Note: the PDK is modified. The flow below ran on IHP SG13G2 with a modified .lib file, in which the cells' delays, pin capacitances and power were randomly rescaled. The results are therefore not those of the original IHP SG13G2. The other PDK files (.lef, .gds, wire RC) are unchanged.

==> config.mk <==
export PLATFORM = ihp-sg13g2
export DESIGN_NAME = cla_shared_adder_ctrl_flat
export DESIGN_NICKNAME = d
export VERILOG_FILES = /design/src/rtl/cla_ctrl_pkg.sv /design/src/rtl/cla_shared_adder_ctrl_if.sv /design/src/rtl/CLA.sv /design/src/rtl/cla_shared_adder_ctrl.sv /design/src/flat_wrapper.sv
export SDC_FILE = /design/constraint.sdc
export NUM_CORES = 1
export LEC_CHECK = 0
export BUFFER_PORTS_ARGS = -buffer_cell sg13g2_buf_2
export CAP_MARGIN = 20
export CORE_ASPECT_RATIO = 0.6
export CORE_MARGIN = 30
export CORE_UTILIZATION = 48
export CTS_CLUSTER_SIZE = 6
export DETAILED_ROUTE_END_ITERATION = 8
export HOLD_SLACK_MARGIN = 0.06
export LIB_FILES = /design/modified/sg13g2_stdcell_typ_1p20V_25C.lib
export PLACE_DENSITY = 0.87
export SYNTH_ARGS = -nofsm -noshare
export SYNTH_HDL_FRONTEND = slang
export SYNTH_SLANG_ARGS = --single-unit
==> constraint.sdc <==
create_clock -name clk -period 2.61 [get_ports clk]
set_input_delay 0.522 -clock clk [delete_from_list [all_inputs] [get_ports clk]]
set_output_delay 0.522 -clock clk [all_outputs]
set_load 0.01 [all_outputs]
==> src/rtl/cla_ctrl_pkg.sv <==
// Shared types and helpers for the nibble-serial shared-adder controller.
package cla_ctrl_pkg;

  typedef enum logic [1:0] {
    IDLE = 2'd0,
    RUN  = 2'd1,
    DONE = 2'd2
  } state_t;

  localparam int NIB_DEFAULT = 4;

  // Width of the nibble counter; at least one bit, even when there is a single nibble.
  function automatic int cnt_width(input int nib);
    return (nib <= 1) ? 1 : $clog2(nib);
  endfunction

endpackage

==> src/rtl/cla_shared_adder_ctrl_if.sv <==
// Request and response channels between the two clients and the shared adder.
interface cla_shared_adder_ctrl_if
  import cla_ctrl_pkg::*;
#(
  parameter int NIB = NIB_DEFAULT
);
  localparam int W = 4 * NIB;

  logic         req0_valid;
  logic         req0_ready;
  logic [W-1:0] req0_a;
  logic [W-1:0] req0_b;
  logic         req0_cin;

  logic         req1_valid;
  logic         req1_ready;
  logic [W-1:0] req1_a;
  logic [W-1:0] req1_b;
  logic         req1_cin;

  logic         rsp_valid;
  logic         rsp_ready;
  logic [W-1:0] rsp_sum;
  logic         rsp_cout;
  logic         rsp_id;

  // Client side: issues operations and consumes results.
  modport master (
    output req0_valid, req0_a, req0_b, req0_cin,
    input  req0_ready,
    output req1_valid, req1_a, req1_b, req1_cin,
    input  req1_ready,
    input  rsp_valid, rsp_sum, rsp_cout, rsp_id,
    output rsp_ready
  );

  // Adder side: accepts operations and produces results.
  modport slave (
    input  req0_valid, req0_a, req0_b, req0_cin,
    output req0_ready,
    input  req1_valid, req1_a, req1_b, req1_cin,
    output req1_ready,
    output rsp_valid, rsp_sum, rsp_cout, rsp_id,
    input  rsp_ready
  );

endinterface

==> src/rtl/CLA.sv <==
// 4-bit carry-lookahead slice: all four carries are formed from generate/propagate terms.
module CLA (
  output logic [3:0] SUM,
  output logic       C_OUT,
  input  logic       C_IN,
  input  logic [3:0] A,
  input  logic [3:0] B
);

  logic [3:0] g;
  logic [3:0] p;
  logic [4:0] c;

  // Lookahead carries, sum and carry-out.
  always_comb begin
    g    = A & B;
    p    = A ^ B;
    c[0] = C_IN;
    c[1] = g[0] | (p[0] & C_IN);
    c[2] = g[1] | (p[1] & g[0]) | (p[1] & p[0] & C_IN);
    c[3] = g[2] | (p[2] & g[1]) | (p[2] & p[1] & g[0]) | (p[2] & p[1] & p[0] & C_IN);
    c[4] = g[3] | (p[3] & g[2]) | (p[3] & p[2] & g[1]) | (p[3] & p[2] & p[1] & g[0])
         | (p[3] & p[2] & p[1] & p[0] & C_IN);
    SUM   = p ^ c[3:0];
    C_OUT = c[4];
  end

endmodule

==> src/rtl/cla_shared_adder_ctrl.sv <==
// Two-client arbiter and sequencer driving one 4-bit CLA slice, one nibble per cycle, LSB first.
module cla_shared_adder_ctrl
  import cla_ctrl_pkg::*;
#(
  parameter int NIB = NIB_DEFAULT
) (
  input  logic                     clk,
  input  logic                     rst_n,
  cla_shared_adder_ctrl_if.slave   bus
);

  localparam int              W        = 4 * NIB;
  localparam int              CW       = cnt_width(NIB);
  localparam logic [CW-1:0]   CNT_LAST = CW'(NIB - 1);

  state_t         state;
  state_t         state_nxt;
  logic           last;       // id granted most recently; breaks ties toward the other client
  logic [CW-1:0]  cnt;
  logic [W-1:0]   a_q;
  logic [W-1:0]   b_q;
  logic [W-1:0]   sum_q;
  logic           carry_q;
  logic           id_q;

  logic           grant0;
  logic           grant1;
  logic           take0;
  logic           take1;

  logic [3:0]     slice_a;
  logic [3:0]     slice_b;
  logic [3:0]     slice_sum;
  logic           slice_cout;

  // Round-robin grant: a lone requester wins; on a tie the one not served last wins.
  always_comb begin
    grant0 = bus.req0_valid && (!bus.req1_valid || last);
    grant1 = bus.req1_valid && (!bus.req0_valid || !last);
  end

  // Readies are only offered in IDLE and are held low while reset is asserted.
  assign bus.req0_ready = rst_n && (state == IDLE) && grant0;
  assign bus.req1_ready = rst_n && (state == IDLE) && grant1;
  assign take0          = bus.req0_valid && bus.req0_ready;
  assign take1          = bus.req1_valid && bus.req1_ready;

  // FSM state register.
  // NOTE: sequential state always uses non-blocking assignment so every flop samples pre-edge values.
  always_ff @(posedge clk or negedge rst_n) begin
    if (!rst_n) state <= IDLE;
    else        state <= state_nxt;
  end

  // FSM next-state logic.
  // NOTE: the default is assigned first so no path through the case leaves state_nxt unassigned (no latch).
  always_comb begin
    state_nxt = state;
    unique case (state)
      IDLE:    if (take0 || take1)     state_nxt = RUN;
      RUN:     if (cnt == CNT_LAST)    state_nxt = DONE;
      DONE:    if (bus.rsp_ready)      state_nxt = IDLE;
      default:                         state_nxt = IDLE;
    endcase
  end

  // Select the current nibble of each latched operand for the slice.
  always_comb begin
    slice_a = a_q[4*int'(cnt) +: 4];
    slice_b = b_q[4*int'(cnt) +: 4];
  end

  CLA u_cla (
    .SUM   (slice_sum),
    .C_OUT (slice_cout),
    .C_IN  (carry_q),
    .A     (slice_a),
    .B     (slice_b)
  );

  // Operand capture at transfer, then one nibble of sum and the ripple carry per RUN cycle.
  // NOTE: operand and result registers are reset too, so an aborted operation leaves no stale result on rsp_*.
  always_ff @(posedge clk or negedge rst_n) begin
    if (!rst_n) begin
      a_q     <= '0;
      b_q     <= '0;
      sum_q   <= '0;
      carry_q <= 1'b0;
      id_q    <= 1'b0;
      cnt     <= '0;
      last    <= 1'b1;
    end else begin
      unique case (state)
        IDLE: begin
          if (take0) begin
            a_q     <= bus.req0_a;
            b_q     <= bus.req0_b;
            carry_q <= bus.req0_cin;
            id_q    <= 1'b0;
            last    <= 1'b0;
            cnt     <= '0;
          end else if (take1) begin
            a_q     <= bus.req1_a;
            b_q     <= bus.req1_b;
            carry_q <= bus.req1_cin;
            id_q    <= 1'b1;
            last    <= 1'b1;
            cnt     <= '0;
          end
        end
        RUN: begin
          sum_q[4*int'(cnt) +: 4] <= slice_sum;
          carry_q                 <= slice_cout;
          if (cnt != CNT_LAST) cnt <= cnt + CW'(1);
        end
        default: ;
      endcase
    end
  end

  // Response channel driven straight from the result registers.
  assign bus.rsp_valid = (state == DONE);
  assign bus.rsp_sum   = sum_q;
  assign bus.rsp_cout  = carry_q;
  assign bus.rsp_id    = id_q;

endmodule

==> src/flat_wrapper.sv <==
// flat-port wrapper written by rule: the top's interface ports become plain ports
module cla_shared_adder_ctrl_flat import cla_ctrl_pkg::*;
#(
  parameter int NIB = NIB_DEFAULT
)
  (clk, rst_n, bus_req0_valid, bus_req0_a, bus_req0_b, bus_req0_cin, bus_req0_ready, bus_req1_valid, bus_req1_a, bus_req1_b, bus_req1_cin, bus_req1_ready, bus_rsp_valid, bus_rsp_sum, bus_rsp_cout, bus_rsp_id, bus_rsp_ready);
  cla_shared_adder_ctrl_if #(.NIB(NIB)) bus_i ();
  input  logic clk;
  input  logic rst_n;
  input wire logic [$bits(bus_i.req0_valid)-1:0] bus_req0_valid;
  input wire logic [$bits(bus_i.req0_a)-1:0] bus_req0_a;
  input wire logic [$bits(bus_i.req0_b)-1:0] bus_req0_b;
  input wire logic [$bits(bus_i.req0_cin)-1:0] bus_req0_cin;
  output wire logic [$bits(bus_i.req0_ready)-1:0] bus_req0_ready;
  input wire logic [$bits(bus_i.req1_valid)-1:0] bus_req1_valid;
  input wire logic [$bits(bus_i.req1_a)-1:0] bus_req1_a;
  input wire logic [$bits(bus_i.req1_b)-1:0] bus_req1_b;
  input wire logic [$bits(bus_i.req1_cin)-1:0] bus_req1_cin;
  output wire logic [$bits(bus_i.req1_ready)-1:0] bus_req1_ready;
  output wire logic [$bits(bus_i.rsp_valid)-1:0] bus_rsp_valid;
  output wire logic [$bits(bus_i.rsp_sum)-1:0] bus_rsp_sum;
  output wire logic [$bits(bus_i.rsp_cout)-1:0] bus_rsp_cout;
  output wire logic [$bits(bus_i.rsp_id)-1:0] bus_rsp_id;
  input wire logic [$bits(bus_i.rsp_ready)-1:0] bus_rsp_ready;
  assign bus_i.req0_valid = bus_req0_valid;
  assign bus_i.req0_a = bus_req0_a;
  assign bus_i.req0_b = bus_req0_b;
  assign bus_i.req0_cin = bus_req0_cin;
  assign bus_req0_ready = bus_i.req0_ready;
  assign bus_i.req1_valid = bus_req1_valid;
  assign bus_i.req1_a = bus_req1_a;
  assign bus_i.req1_b = bus_req1_b;
  assign bus_i.req1_cin = bus_req1_cin;
  assign bus_req1_ready = bus_i.req1_ready;
  assign bus_rsp_valid = bus_i.rsp_valid;
  assign bus_rsp_sum = bus_i.rsp_sum;
  assign bus_rsp_cout = bus_i.rsp_cout;
  assign bus_rsp_id = bus_i.rsp_id;
  assign bus_i.rsp_ready = bus_rsp_ready;
  cla_shared_adder_ctrl #(.NIB(NIB)) u_core (.clk(clk), .rst_n(rst_n), .bus(bus_i));
endmodule
==> ihp-sg13g2_excerpts/config.mk <==
# Some lines of ihp-sg13g2/config.mk
# A value set with ?= is a default, which the design's own settings replace.
export DONT_USE_CELLS += \
sg13g2_lgcp_1 \
sg13g2_sighold \
sg13g2_slgcp_1 \
sg13g2_dfrbp_2
export MIN_ROUTING_LAYER    ?= Metal2
export MAX_ROUTING_LAYER    ?= Metal5
==> ihp-sg13g2_excerpts/tech.lef <==
# Some lines of ihp-sg13g2/lef/sg13g2_tech.lef
LAYER Metal1
  TYPE ROUTING ;
  DIRECTION HORIZONTAL ;
  PITCH 0.42 ;
  WIDTH 0.16 ;
END Metal1
LAYER Metal2
  TYPE ROUTING ;
  DIRECTION VERTICAL ;
  PITCH 0.48 ;
  WIDTH 0.20 ;
END Metal2
LAYER Metal3
  TYPE ROUTING ;
  DIRECTION HORIZONTAL ;
  PITCH 0.42 ;
  WIDTH 0.20 ;
END Metal3
LAYER Metal4
  TYPE ROUTING ;
  DIRECTION VERTICAL ;
  PITCH 0.48 ;
  WIDTH 0.20 ;
END Metal4
LAYER Metal5
  TYPE ROUTING ;
  DIRECTION HORIZONTAL ;
  PITCH 0.42 ;
  WIDTH 0.20 ;
END Metal5
# Some lines of ihp-sg13g2/lef/sg13g2_stdcell.lef
SITE CoreSite
  CLASS CORE ;
  SIZE 0.48 BY 3.78 ;
END CoreSite
==> ihp-sg13g2_excerpts/setRC.tcl <==
# Some lines of ihp-sg13g2/setRC.tcl
# kohm/um and pF/um, for estimates until the routed wires are extracted.
set_layer_rc -layer Metal2 -resistance 2.53519E-03 -capacitance 1.69121E-04
set_layer_rc -layer Metal3 -resistance 1.54329E-03 -capacitance 1.82832E-04
set_layer_rc -layer Metal4 -resistance 6.31424E-04 -capacitance 1.66454E-04
set_layer_rc -layer Metal5 -resistance 6.84051E-04 -capacitance 8.57431E-05
set_wire_rc -signal -resistance 2.07259E-03 -capacitance 1.73072E-04
set_wire_rc -clock -resistance 2.48603E-03 -capacitance 1.44812E-04
==> ihp-sg13g2_excerpts/modified/cells.lib <==
/* modified .lib: these are not the original PDK's values */
/* Excerpt of the modified library that the flow read. It holds, for a selection of cell families,
   the type with the most instances after synthesis (run 1). It also covers part of the worst setup
   path after layout (run 1). Some of that path's arcs have their delay table, with only the index
   points near the path's slews and loads. Where several tables fit an arc's edges, the slowest sets
   its delay; tables that set no delay on this path are left out. The other tables are samples, cut
   to their first index points. Everything else is left out. */
/* /design/modified/sg13g2_stdcell_typ_1p20V_25C.lib (modified) */
library (sg13g2_stdcell_typ_1p20V_25C) {
  delay_model : table_lookup;
  capacitive_load_unit (1,pf);
  leakage_power_unit : "1pW";
  time_unit : "1ns";
  voltage_unit : "1V";
  nom_voltage : 1.2;
  power_lut_template (POWER_7x7ds1) {
    variable_1 : input_transition_time;
    variable_2 : total_output_net_capacitance;
  }
  lu_table_template (TIMING_DELAY_7x7ds1) {
    variable_1 : input_net_transition;
    variable_2 : total_output_net_capacitance;
  }
  power_lut_template (passive_POWER_7x1ds1) {
    variable_1 : input_transition_time;
  }
  cell (sg13g2_a22oi_1) {
    area : 10.8486;
    cell_leakage_power : 149.974;
    pin (Y) {
      direction : "output";
      function : "!((A1*A2)+(B1*B2))";
      timing () {
        related_pin : "B2";
        timing_sense : negative_unate;
        timing_type : combinational;
        when : "(A1 * !A2)";
        cell_rise (TIMING_DELAY_7x7ds1) {
          index_1 ("0.0186, 0.0966, 0.174");
          index_2 ("0.001, 0.0234, 0.039");
          values ( \
            "0.0659837, 0.244744, 0.366306", \
            "0.10357, 0.292482, 0.414515", \
            "0.12744, 0.337998, 0.461256" \
          );
        }
      }
      internal_power () {
        related_pin : "B2";
        rise_power (POWER_7x7ds1) {
          index_1 ("0.0186, 0.0966, 0.174");
          index_2 ("0.001, 0.0234");
          values ( \
            "0.00292965, 0.00320629", \
            "0.00262985, 0.00295029", \
            "0.00268918, 0.00292832" \
          );
        }
      }
    }
    pin (A1) {
      direction : "input";
      capacitance : 0.00347604;
      rise_capacitance : 0.00345024;
      fall_capacitance : 0.00350185;
    }
    pin (A2) {
      direction : "input";
      capacitance : 0.00346717;
      rise_capacitance : 0.00352471;
      fall_capacitance : 0.00340965;
    }
    pin (B1) {
      direction : "input";
      capacitance : 0.00340241;
      rise_capacitance : 0.00355606;
      fall_capacitance : 0.00324878;
    }
    pin (B2) {
      direction : "input";
      capacitance : 0.00337724;
      rise_capacitance : 0.00344824;
      fall_capacitance : 0.00330624;
    }
  }
  cell (sg13g2_and4_1) {
    area : 14.5152;
    cell_leakage_power : 247.612;
    pin (X) {
      direction : "output";
      function : "(A*B*C*D)";
      timing () {
        related_pin : "A";
        timing_sense : positive_unate;
        timing_type : combinational;
        cell_rise (TIMING_DELAY_7x7ds1) {
          index_1 ("0.0186, 0.0966");
          index_2 ("0.001, 0.0234");
          values ( \
            "0.200258, 0.346104", \
            "0.253194, 0.400247" \
          );
        }
      }
    }
    pin (A) {
      direction : "input";
      capacitance : 0.0031044;
      rise_capacitance : 0.00308688;
      fall_capacitance : 0.00312191;
    }
    pin (B) {
      direction : "input";
      capacitance : 0.00326948;
      rise_capacitance : 0.00331464;
      fall_capacitance : 0.00322432;
    }
    pin (C) {
      direction : "input";
      capacitance : 0.00326346;
      rise_capacitance : 0.00332081;
      fall_capacitance : 0.00320611;
    }
    pin (D) {
      direction : "input";
      capacitance : 0.00327389;
      rise_capacitance : 0.0033436;
      fall_capacitance : 0.00320416;
    }
  }
  cell (sg13g2_buf_1) {
    area : 7.2576;
    pin (X) {
      direction : "output";
      function : "A";
      timing () {
        related_pin : "A";
        timing_sense : positive_unate;
        timing_type : combinational;
        cell_rise (TIMING_DELAY_7x7ds1) {
          index_1 ("0.174, 0.3294");
          index_2 ("0.001, 0.0234, 0.039");
          values ( \
            "0.215879, 0.35522, 0.445833", \
            "0.276449, 0.421624, 0.512067" \
          );
        }
      }
    }
    pin (A) {
      direction : "input";
      capacitance : 0.00323665;
      rise_capacitance : 0.0032786;
      fall_capacitance : 0.00319469;
    }
  }
  cell (sg13g2_buf_2) {
    area : 9.072;
    cell_leakage_power : 216.039;
    pin (X) {
      direction : "output";
      function : "A";
    }
    pin (A) {
      direction : "input";
      capacitance : 0.00374554;
      rise_capacitance : 0.00380809;
      fall_capacitance : 0.00368299;
    }
  }
  cell (sg13g2_dfrbpq_1) {
    area : 48.9888;
    cell_leakage_power : 439.044;
    pin (Q) {
      direction : "output";
      function : "IQ";
    }
    pin (CLK) {
      direction : "input";
      capacitance : 0.00307434;
      rise_capacitance : 0.00329598;
      fall_capacitance : 0.00281577;
      internal_power () {
        rise_power (passive_POWER_7x1ds1) {
          index_1 ("0.0186, 0.0966");
          values ( \
            "0.0086165, 0.00831519" \
          );
        }
      }
    }
    pin (D) {
      direction : "input";
      capacitance : 0.00157578;
      rise_capacitance : 0.00156458;
      fall_capacitance : 0.00158699;
    }
    pin (RESET_B) {
      direction : "input";
      capacitance : 0.00564619;
      rise_capacitance : 0.00565721;
      fall_capacitance : 0.005637;
    }
    ff (IQ,IQN) {
      clear : "RESET_B'";
      clocked_on : "CLK";
      next_state : "D";
    }
  }
  cell (sg13g2_dfrbpq_2) {
    area : 50.8032;
    pin (Q) {
      direction : "output";
      function : "IQ";
      timing () {
        related_pin : "CLK";
        timing_sense : non_unate;
        timing_type : rising_edge;
        cell_rise (TIMING_DELAY_7x7ds1) {
          index_1 ("0.0966, 0.174, 0.3294");
          index_2 ("0.001, 0.0468");
          values ( \
            "0.397754, 0.536963", \
            "0.447587, 0.586765", \
            "0.522064, 0.661179" \
          );
        }
      }
    }
    pin (CLK) {
      direction : "input";
      capacitance : 0.00308476;
      rise_capacitance : 0.00330677;
      fall_capacitance : 0.00282574;
    }
    pin (D) {
      direction : "input";
      capacitance : 0.00157984;
      rise_capacitance : 0.0015688;
      fall_capacitance : 0.0015909;
    }
    pin (RESET_B) {
      direction : "input";
      capacitance : 0.0056951;
      rise_capacitance : 0.0057066;
      fall_capacitance : 0.00568552;
    }
    ff (IQ,IQN) {
      clear : "RESET_B'";
      clocked_on : "CLK";
      next_state : "D";
    }
  }
  cell (sg13g2_inv_1) {
    area : 5.4432;
    cell_leakage_power : 61.1131;
    pin (Y) {
      direction : "output";
      function : "!(A)";
      timing () {
        related_pin : "A";
        timing_sense : negative_unate;
        timing_type : combinational;
        cell_rise (TIMING_DELAY_7x7ds1) {
          index_1 ("0.0186, 0.0966, 0.174");
          index_2 ("0.001, 0.0234");
          values ( \
            "0.038456, 0.158757", \
            "0.0744885, 0.238199", \
            "0.0924889, 0.301126" \
          );
        }
      }
    }
    pin (A) {
      direction : "input";
      capacitance : 0.00329757;
      rise_capacitance : 0.00335708;
      fall_capacitance : 0.00323807;
    }
  }
  cell (sg13g2_mux2_1) {
    area : 18.144;
    cell_leakage_power : 376.899;
    pin (X) {
      direction : "output";
      function : "(!S*A0)+(S*A1)";
      timing () {
        related_pin : "A1";
        timing_sense : positive_unate;
        timing_type : combinational;
        cell_rise (TIMING_DELAY_7x7ds1) {
          index_1 ("0.3294, 0.6408");
          index_2 ("0.001, 0.0234");
          values ( \
            "0.256237, 0.388702", \
            "0.325595, 0.476088" \
          );
        }
      }
      internal_power () {
        related_pin : "S";
        rise_power (POWER_7x7ds1) {
          index_1 ("0.0186, 0.0966, 0.174");
          index_2 ("0.001, 0.0234, 0.039");
          values ( \
            "0.00998445, 0.0104031, 0.0104334", \
            "0.00988397, 0.0102814, 0.0103456", \
            "0.00984965, 0.0101692, 0.010237" \
          );
        }
      }
    }
    pin (A0) {
      direction : "input";
      capacitance : 0.00380935;
      rise_capacitance : 0.00386752;
      fall_capacitance : 0.00375117;
    }
    pin (A1) {
      direction : "input";
      capacitance : 0.00395192;
      rise_capacitance : 0.00400985;
      fall_capacitance : 0.00389398;
    }
    pin (S) {
      direction : "input";
      capacitance : 0.00691892;
      rise_capacitance : 0.00698233;
      fall_capacitance : 0.00685552;
    }
  }
  cell (sg13g2_nand3_1) {
    area : 9.072;
    cell_leakage_power : 97.647;
    pin (Y) {
      direction : "output";
      function : "!(A*B*C)";
      timing () {
        related_pin : "A";
        timing_sense : negative_unate;
        timing_type : combinational;
        cell_rise (TIMING_DELAY_7x7ds1) {
          index_1 ("0.0186, 0.0966, 0.174");
          index_2 ("0.001, 0.0234, 0.039");
          values ( \
            "0.044064, 0.153746, 0.228117", \
            "0.084786, 0.227673, 0.304435", \
            "0.104993, 0.28642, 0.372027" \
          );
        }
      }
    }
    pin (A) {
      direction : "input";
      capacitance : 0.00400288;
      rise_capacitance : 0.00405288;
      fall_capacitance : 0.00395288;
    }
    pin (B) {
      direction : "input";
      capacitance : 0.00418319;
      rise_capacitance : 0.00432972;
      fall_capacitance : 0.00403666;
    }
    pin (C) {
      direction : "input";
      capacitance : 0.00414105;
      rise_capacitance : 0.00430935;
      fall_capacitance : 0.00397275;
    }
  }
  cell (sg13g2_nor2_1) {
    area : 7.2576;
    cell_leakage_power : 121.068;
    pin (Y) {
      direction : "output";
      function : "!(A+B)";
      timing () {
        related_pin : "A";
        timing_sense : negative_unate;
        timing_type : combinational;
        cell_rise (TIMING_DELAY_7x7ds1) {
          index_1 ("0.0186, 0.0966");
          index_2 ("0.001, 0.0234");
          values ( \
            "0.0750867, 0.309521", \
            "0.117443, 0.365232" \
          );
        }
      }
    }
    pin (A) {
      direction : "input";
      capacitance : 0.00395288;
      rise_capacitance : 0.00391583;
      fall_capacitance : 0.00398993;
    }
    pin (B) {
      direction : "input";
      capacitance : 0.00379478;
      rise_capacitance : 0.0038906;
      fall_capacitance : 0.00369894;
    }
  }
  cell (sg13g2_o21ai_1) {
    area : 9.072;
    cell_leakage_power : 198.825;
    pin (Y) {
      direction : "output";
      function : "!((A1+A2)*B1)";
      timing () {
        related_pin : "A1";
        timing_sense : negative_unate;
        timing_type : combinational;
        cell_rise (TIMING_DELAY_7x7ds1) {
          index_1 ("0.0186, 0.0966");
          index_2 ("0.001, 0.0234");
          values ( \
            "0.102936, 0.344386", \
            "0.146836, 0.394289" \
          );
        }
      }
    }
    pin (A1) {
      direction : "input";
      capacitance : 0.0043493;
      rise_capacitance : 0.00446879;
      fall_capacitance : 0.00422981;
    }
    pin (A2) {
      direction : "input";
      capacitance : 0.00430937;
      rise_capacitance : 0.00455053;
      fall_capacitance : 0.00406822;
    }
    pin (B1) {
      direction : "input";
      capacitance : 0.00414042;
      rise_capacitance : 0.00425651;
      fall_capacitance : 0.00402434;
    }
  }
  cell (sg13g2_or3_1) {
    area : 12.7008;
    cell_leakage_power : 206.05;
    pin (X) {
      direction : "output";
      function : "(A+B+C)";
      timing () {
        related_pin : "A";
        timing_sense : positive_unate;
        timing_type : combinational;
        cell_rise (TIMING_DELAY_7x7ds1) {
          index_1 ("0.0186, 0.0966");
          index_2 ("0.001, 0.0234, 0.039");
          values ( \
            "0.127176, 0.260428, 0.346537", \
            "0.207721, 0.34175, 0.42778" \
          );
        }
      }
    }
    pin (A) {
      direction : "input";
      capacitance : 0.00350221;
      rise_capacitance : 0.00351649;
      fall_capacitance : 0.00348794;
    }
    pin (B) {
      direction : "input";
      capacitance : 0.0034123;
      rise_capacitance : 0.00346191;
      fall_capacitance : 0.00336269;
    }
    pin (C) {
      direction : "input";
      capacitance : 0.00324416;
      rise_capacitance : 0.00337418;
      fall_capacitance : 0.00311415;
    }
  }
  cell (sg13g2_xnor2_1) {
    area : 14.5152;
    cell_leakage_power : 282.412;
    pin (Y) {
      direction : "output";
      function : "!(A^B)";
      timing () {
        related_pin : "B";
        timing_sense : non_unate;
        timing_type : combinational;
        cell_rise (TIMING_DELAY_7x7ds1) {
          index_1 ("0.0966, 0.174");
          index_2 ("0.0234, 0.039");
          values ( \
            "0.428122, 0.606941", \
            "0.495984, 0.676722" \
          );
        }
      }
    }
    pin (A) {
      direction : "input";
      capacitance : 0.00624019;
      rise_capacitance : 0.00627703;
      fall_capacitance : 0.00620335;
    }
    pin (B) {
      direction : "input";
      capacitance : 0.00564802;
      rise_capacitance : 0.00567167;
      fall_capacitance : 0.00562438;
    }
  }
}
The following results are with the modified .lib, not the original.
* Use of the excerpt's cells after synthesis (run 1)
** Instances and area
- dfrbpq_1 :: number 55, area 2694.4 sq um
- mux2_1 :: number 46, area 834.6 sq um
- inv_1 :: number 24, area 130.6 sq um
- a22oi_1 :: number 21, area 227.8 sq um
- o21ai_1 :: number 20, area 181.4 sq um
- nand3_1 :: number 9, area 81.6 sq um
- xnor2_1 :: number 6, area 87.1 sq um
- nor2_1 :: number 6, area 43.5 sq um
- buf_2 :: number 5, area 45.4 sq um
- or3_1 :: number 4, area 50.8 sq um
- buf_1 :: number 2, area 14.5 sq um
- and4_1 :: number 1, area 14.5 sq um
- other types (17) :: number 51, area 834.6 sq um
- all cells :: number 250, area 5241.0 sq um

* Slew, load and delay along the final worst setup path (run 1)
Loads are pin plus wire capacitance. Wire resistance can move a delay away from a plain table lookup.
** Start of the path
- Kind :: flip-flop to flip-flop
- Launch clock arrival :: 0.6118 ns
** Arc by arc
- dfrbpq_2 :: arc CLK to Q, edges rise to rise, input wire delay 0.0000 ns, input transition 0.1140 ns, fanout 2, output load 0.0302 pF, cell delay 0.4974 ns, arrival at the output 1.1092 ns
- buf_8 :: arc A to X, edges rise to rise, input wire delay 0.0005 ns, input transition 0.1402 ns, fanout 6, output load 0.0730 pF, cell delay 0.2836 ns, arrival at the output 1.3933 ns
- mux4_1 :: arc S0 to X, edges rise to fall, input wire delay 0.0009 ns, input transition 0.1077 ns, fanout 3, output load 0.0196 pF, cell delay 0.4879 ns, arrival at the output 1.8822 ns
- a22oi_1 :: arc B2 to Y, edges fall to rise, input wire delay 0.0004 ns, input transition 0.1478 ns, fanout 2, output load 0.0118 pF, cell delay 0.2174 ns, arrival at the output 2.0999 ns
- buf_1 :: arc A to X, edges rise to rise, input wire delay 0.0000 ns, input transition 0.1895 ns, fanout 1, output load 0.0045 pF, cell delay 0.2438 ns, arrival at the output 2.3438 ns
- a21oi_1 :: arc A2 to Y, edges rise to fall, input wire delay 0.0001 ns, input transition 0.0716 ns, fanout 1, output load 0.0070 pF, cell delay 0.1218 ns, arrival at the output 2.4656 ns
- xnor2_1 :: arc B to Y, edges fall to rise, input wire delay 0.0001 ns, input transition 0.1241 ns, fanout 4, output load 0.0242 pF, cell delay 0.4609 ns, arrival at the output 2.9266 ns
- mux2_1 :: arc A1 to X, edges rise to rise, input wire delay 0.0004 ns, input transition 0.4610 ns, fanout 1, output load 0.0058 pF, cell delay 0.3154 ns, arrival at the output 3.2424 ns
** At the end point
- Arrival time :: 3.2424 ns
- Required time :: 2.9858 ns
- Path slack :: -0.2566 ns

The following results are with the modified .lib, not the original.
==> results.json, run 1 <==
{
  "pwr_density_cell_nw_per_um2": 606,
  "wl_metal3_um": 6260,
  "io_buffers": 91,
  "endpoint": "u_core.bus.rsp_sum[2]",
  "hold_depth": 2,
  "syn_inst": 250,
  "yosysWarnings": 1,
  "vias": 2450,
  "violations": "setup timing",
  "fmax_ghz": 0.349,
  "die_y_um": 141,
  "switching_share_pct": 33.9,
  "timing.rr.end": "u_core.bus.rsp_sum[2]",
  "grt_max_degree": 9,
  "drv_fanout": 0,
  "cts_inserted_buffers": 9,
  "p_int_w": 0.00275,
  "hold_ws_ns": 0.224,
  "route.detailed.drc": 0,
  "worstReg2RegStart": "u_core.cnt[0]",
  "htreeDepth": 3,
  "detailedPlace.worstSlack_ns": -0.190,
  "seqPwrFrac_pct": 37.2,
  "insertion_delay_ns": 0.63,
  "cp_max_fo": 6,
  "grt_use_total_pct": 6.04,
  "final.setup.worst_slack_ns": -0.257,
  "reg2regPathDepth": 7,
  "die-area_sq_um": 27500,
  "metal4_wirelength_um": 289,
  "seq_area_frac_synth_pct": 51.4,
  "period_share_pct": 110,
  "grt_pass1_vias": 2588,
  "finalSetupViolCount": 19,
  "crit_chain": "buf_8 -> mux4_1 -> a22oi_1 -> buf_1 -> a21oi_1 -> xnor2_1 -> mux2_1",
  "clock_path_buffers": 2,
  "slew_viol_final": 0,
  "final_common_cell": "buf_2",
  "mostFrequentLayoutCells": "buf_2, dfrbpq_1, mux2_1",
  "relSlewSlack_pct": 80.3,
  "clk_transition_reported_paths_ns": 0.13,
  "syn2layout_area_growth_pct": 30.7,
  "power_frac_clock_pct": 9.9,
  "fill_cells": 514,
  "worstSetupPathType": "flop to flop",
  "min_period_ns": 2.87,
  "fin_skew_ns": 0.0256,
  "grt_pass1_wl_um": 18300,
  "yosysUniqueCellTypes": 29,
  "synth_area_sq_um": 5240,
  "layout.cells.non_filler": 406,
  "maxCapViolCount": 0,
  "antenna_found_initial": 0,
  "drt-initial-drc-count": 132,
  "tightest_slew_ns": 0.494,
  "leakage_nw": 423,
  "antenna_left": 0,
  "synthFlopType": "dfrbpq_1",
  "pwr-share-comb_pct": 52.9,
  "start_util_pct": 49.1,
  "max_stage_delay_ns": 0.50,
  "end_kind": "flop",
  "routedWlPerCell_um": 31.1,
  "status": "complete, but fails checks",
  "fp.coreArea_sq_um": 10700,
  "clock-root-buffer": "buf_4",
  "grt_overflow": 0,
  "synth_area_per_cell_sq_um": 21.0,
  "drt_first_pass_iters": 4,
  "place_inst": 378,
  "hpwl_um": 10400,
  "rsz0062_at_grt": "true",
  "ir_drop_mv": 7.40,
  "antennaDiodeCount": 0,
  "drive_gt1_share_pct": 37.2,
  "hold_viol_final": 0,
  "holdCritPathClass": "primary input to flop",
  "hold_buffers": 0,
  "globalplace.congestion": 0.568,
  "seq_area_sq_um": 2700,
  "synth_nets": 321,
  "die_w_um": 195,
  "cts_sinks": 55,
  "tns_ns": -3.05,
  "cp-startpoint": "u_core.cnt[0]",
  "io_pins": 92,
  "worst_setup_path_start_kind": "flop",
  "detail_route.wirelength_um": 12600,
  "r2r_setup_slack_ns": -0.26,
  "finalNetCount": 472,
  "arrival_ns": 3.24,
  "power_w": 0.00415,
  "multi_input_area_sq_um": 2190,
  "crit_slowest_cell": "dfrbpq_2",
  "required_ns": 2.99,
  "rows": 21,
  "via_per_inst": 6.03,
  "tritoncts": "built",
  "taps": 0,
  "ys_ff_latch": 55,
  "wl_metal2_um": 6100,
  "p_switching_w": 0.00141
}
[Yosys cell counts, types with 4 or more instances]
cell type,count,area [sq um]
xnor2_1,6,87.1
nor2b_1,4,36.3
o21ai_1,20,181
nand3_1,9,81.6
mux2_1,46,835
dfrbpq_1,55,2690
mux4_1,8,305
nand2_1,6,43.5
inv_1,24,131
a22oi_1,21,228
or3_1,4,50.8
nor2_1,6,43.5
nand2b_1,4,36.3
buf_2,5,45.4
[power groups by stage]
| stage | Clock [W] | Combinational (W) | Sequential, W |
|---|---|---|---|
| after floorplan | 0 | 0.00151 | 0.00153 |
| after global placement | 0 | 0.00197 | 0.00157 |
| after detailed placement | 0 | 0.00205 | 0.00158 |
| after CTS | 0.000415 | 0.00215 | 0.00155 |
| after global routing | 0.000448 | 0.00233 | 0.00158 |
| final | 0.000409 | 0.00220 | 0.00155 |
[cell families (layout without fill, tap and decap cells)]
kind of cell | Yosys count | count (layout) | synth area share [%]
flip-flops | 55 | 55 | 51.4
multiplexers | 54 | 54 | 21.7
AO/OA/AOI/OAI | 47 | 47 | 9.12
AND/OR/NAND/NOR | 47 | 47 | 8.41
buffers and inverters | 40 | 196 | 7.37
XOR/XNOR | 7 | 7 | 1.94
[layout make-up]
type	count	share of cell area, %
Clock buffer	16	2.65
Sequential cell	55	39.4
Multi-Input combinational cell	155	31.9
Timing Repair Buffer	154	23.9
Inverter	26	2.14
[repair_timing]
action / 4_1_cts / 5_1_grt
resized for setup: 18 / 14
endpoints found under the setup margin: 25 / 48
setup buffers: 8 / 5
pin swaps: 10 / 6
[flip-flops by register name, summed over array words and instances, names as in the netlist]
name and flops:
u_core.a_q 16, u_core.b_q 16, u_core.bus.rsp_cout 1, u_core.bus.rsp_id 1, u_core.bus.rsp_sum 16, u_core.cnt 2, u_core.last 1, u_core.state 2
[per-layer routing]
layer,part of all wire (%),up-vias,GRT usage (%)
Metal3,50,58,10.8
Metal5,0,-,0
Metal2,48,1131,13.7
Metal1,-,1261,-
Metal4,2.3,0,0.0326
[stage by stage]
step	cell area (sq um)	utilization, %
floorplan	5250	-
detailed placement	6410	60.1
global placement	6410	60.1
global route	6850	64.2
finish	6850	64.2
CTS	6760	63.3
[worst min path at each step]
stage | startpoint | to
after floorplan | u_core.b_q[4] | u_core.b_q[4]
after global placement | u_core.bus.rsp_sum[2] | u_core.bus.rsp_sum[2]
after detailed placement | u_core.bus.rsp_sum[5] | u_core.bus.rsp_sum[5]
after CTS | bus_req0_a[0] | u_core.a_q[0]
after global routing | bus_req0_a[0] | u_core.a_q[0]
final | bus_req0_a[0] | u_core.a_q[0]
[critical path, delay by kind of cell (launching register included)]
kind	cells	cell delay [ns]
DFF	1	0.50
xor gates and xnor gates	1	0.46
AOI/OAI and AO/OA	2	0.34
muxes	2	0.81
buffers and inverters	2	0.52
Power figures use the tool's default switching activity.
==> inputs of run 2 (changes only) <==
--- a/config.mk
+++ b/config.mk
@@ -8,7 +8,7 @@
 export BUFFER_PORTS_ARGS = -buffer_cell sg13g2_buf_2
 export CAP_MARGIN = 20
 export CORE_ASPECT_RATIO = 0.6
-export CORE_MARGIN = 30
+export CORE_MARGIN = 22
 export CORE_UTILIZATION = 48
 export CTS_CLUSTER_SIZE = 6
 export DETAILED_ROUTE_END_ITERATION = 8
The following results are with the modified .lib, not the original.
==> results.json, run 2 (synthesis gave the netlist of run 1 again) <==
{
  "status": "complete, but fails checks",
  "violations": "setup timing",
  "clock_path_buffers": 2,
  "slew_viol_final": 0,
  "die-area_sq_um": 22400,
  "drt-initial-drc-count": 115,
  "max_stage_delay_ns": 0.50,
  "switching_share_pct": 34.8,
  "arrival_ns": 3.37,
  "layout.cells.non_filler": 411,
  "drt_first_pass_iters": 4,
  "cp_max_fo": 6,
  "fin_util_pct": 63.6,
  "p_int_w": 0.00268,
  "grt_overflow": 0,
  "hpwl_um": 9940,
  "pwr-share-comb_pct": 52.4,
  "finalSetupViolCount": 19,
  "grt_max_degree": 9,
  "clock-root-buffer": "buf_4",
  "period_share_pct": 114,
  "final.setup.worst_slack_ns": -0.369,
  "antennaDiodeCount": 0,
  "fmax_ghz": 0.336,
  "p_switching_w": 0.00143,
  "maxCapViolCount": 0,
  "globalplace.congestion": 0.558,
  "cts_sinks": 55,
  "holdCritPathClass": "primary input to flop",
  "worstSetupPathType": "flop to flop",
  "end_kind": "flop",
  "power_w": 0.00412,
  "vias": 2449,
  "final_common_cell": "buf_2",
  "r2r_setup_slack_ns": -0.37,
  "place_inst": 386,
  "finalNetCount": 477,
  "seqPwrFrac_pct": 37.6,
  "ir_drop_mv": 11.6,
  "crit_slowest_cell": "xnor2_1",
  "grt_pass1_vias": 2572,
  "required_ns": 3.00,
  "start_util_pct": 49.1,
  "cp-startpoint": "u_core.cnt[0]",
  "htreeDepth": 3,
  "grt_use_total_pct": 7.39,
  "path_depth": 7,
  "rows": 21,
  "antenna_left": 0,
  "die_y_um": 125,
  "tritoncts": "built",
  "leakage_nw": 429,
  "io_pins": 92,
  "power_frac_clock_pct": 10.1,
  "routedWlPerCell_um": 29.6,
  "route.detailed.drc": 0,
  "syn2layout_area_growth_pct": 29.4,
  "rsz0062_at_grt": "true",
  "endpoint": "u_core.bus.rsp_sum[14]",
  "worst_setup_path_start_kind": "flop",
  "fin_skew_ns": 0.0244,
  "drive_gt1_share_pct": 34.5,
  "mostFrequentLayoutCells": "buf_2, dfrbpq_1, mux2_1, buf_1, inv_1",
  "crit_chain": "buf_8 -> mux4_1 -> a22oi_1 -> buf_2 -> a21oi_2 -> xnor2_1 -> mux2_1",
  "pwr_density_cell_nw_per_um2": 607,
  "crit_buf_inv": 2,
  "io_buffers": 91,
  "worstReg2RegStart": "u_core.cnt[0]",
  "drv_fanout": 0,
  "timing.rr.end": "u_core.bus.rsp_sum[14]",
  "taps": 0,
  "detail_route.wirelength_um": 12200,
  "critical_path.top_delay_family": "multiplexers",
  "fp.coreArea_sq_um": 10700,
  "relSlewSlack_pct": 78.9,
  "grt_pass1_wl_um": 18000,
  "tightest_slew_ns": 0.529,
  "clk_transition_reported_paths_ns": 0.14,
  "reg2regPathDepth": 7,
  "cts_inserted_buffers": 9,
  "min_period_ns": 2.98,
  "hold_viol_final": 0,
  "via_per_inst": 5.96,
  "insertion_delay_ns": 0.65,
  "antenna_found_initial": 0,
  "die_w_um": 179
}
-- run 2: metrics by stage --
stage / hold slack [ns] / instance area, sq um / setup TNS (ns) / setup WS, ns
floorplan: 0.585 / 5250 / 0 / 0.00694
global placement: 0.613 / 6380 / -0.850 / -0.0914
detailed placement: 0.616 / 6390 / -7.37 / -0.538
CTS: 0.193 / 6740 / -4.40 / -0.305
global route: 0.164 / 6780 / -7.72 / -0.521
finish: 0.209 / 6780 / -4.92 / -0.369
-- run 2: layout make-up --
cell class                 instances  area (sq um)
clock buffer                      16           181
fill                             509          3880
inverter                          26           147
multi-input combinational        155          2180
sequential                        55          2700
timing repair buffer             159          1580
-- run 2: power by group through the flow --
stage | clock network [W] | logic, W | registers [W]
after global placement | 0 | 0.00193 | 0.00158
after CTS | 0.000418 | 0.00212 | 0.00155
after detailed placement | 0 | 0.00202 | 0.00158
after floorplan | 0 | 0.00151 | 0.00153
final | 0.000414 | 0.00216 | 0.00155
after global routing | 0.000448 | 0.00231 | 0.00158
-- run 2: what timing repair did --
item	CTS	global route
setup buffers	8	1
hold buffers	0	0
pin swaps	13	4
endpoints found under the setup margin	31	35
gates cloned	0	0
resized for setup	18	7
-- run 2: worst min path at each step --
stage	endpoint	start	slack (ns)	depth (start not counted)
after global routing	u_core.a_q[3]	bus_req0_a[3]	0.16	2
after floorplan	u_core.b_q[4]	u_core.b_q[4]	0.59	2
after global placement	u_core.bus.rsp_sum[14]	u_core.bus.rsp_sum[14]	0.61	1
after detailed placement	u_core.bus.rsp_sum[10]	u_core.bus.rsp_sum[10]	0.62	1
after CTS	u_core.a_q[4]	bus_req0_a[4]	0.19	2
final	u_core.a_q[4]	bus_req0_a[4]	0.21	2
-- run 2: metal layers --
layer / routed length, um / track usage [%] / vias to the layer above / share of wire, %
Metal2: 5890 / 17.0 / 1097 / 48
Metal3: 5880 / 12.9 / 80 / 48
Metal5: 0 / 0 / - / 0
Metal4: 399 / 0.0816 / 0 / 3.3
Metal1: - / - / 1272 / -
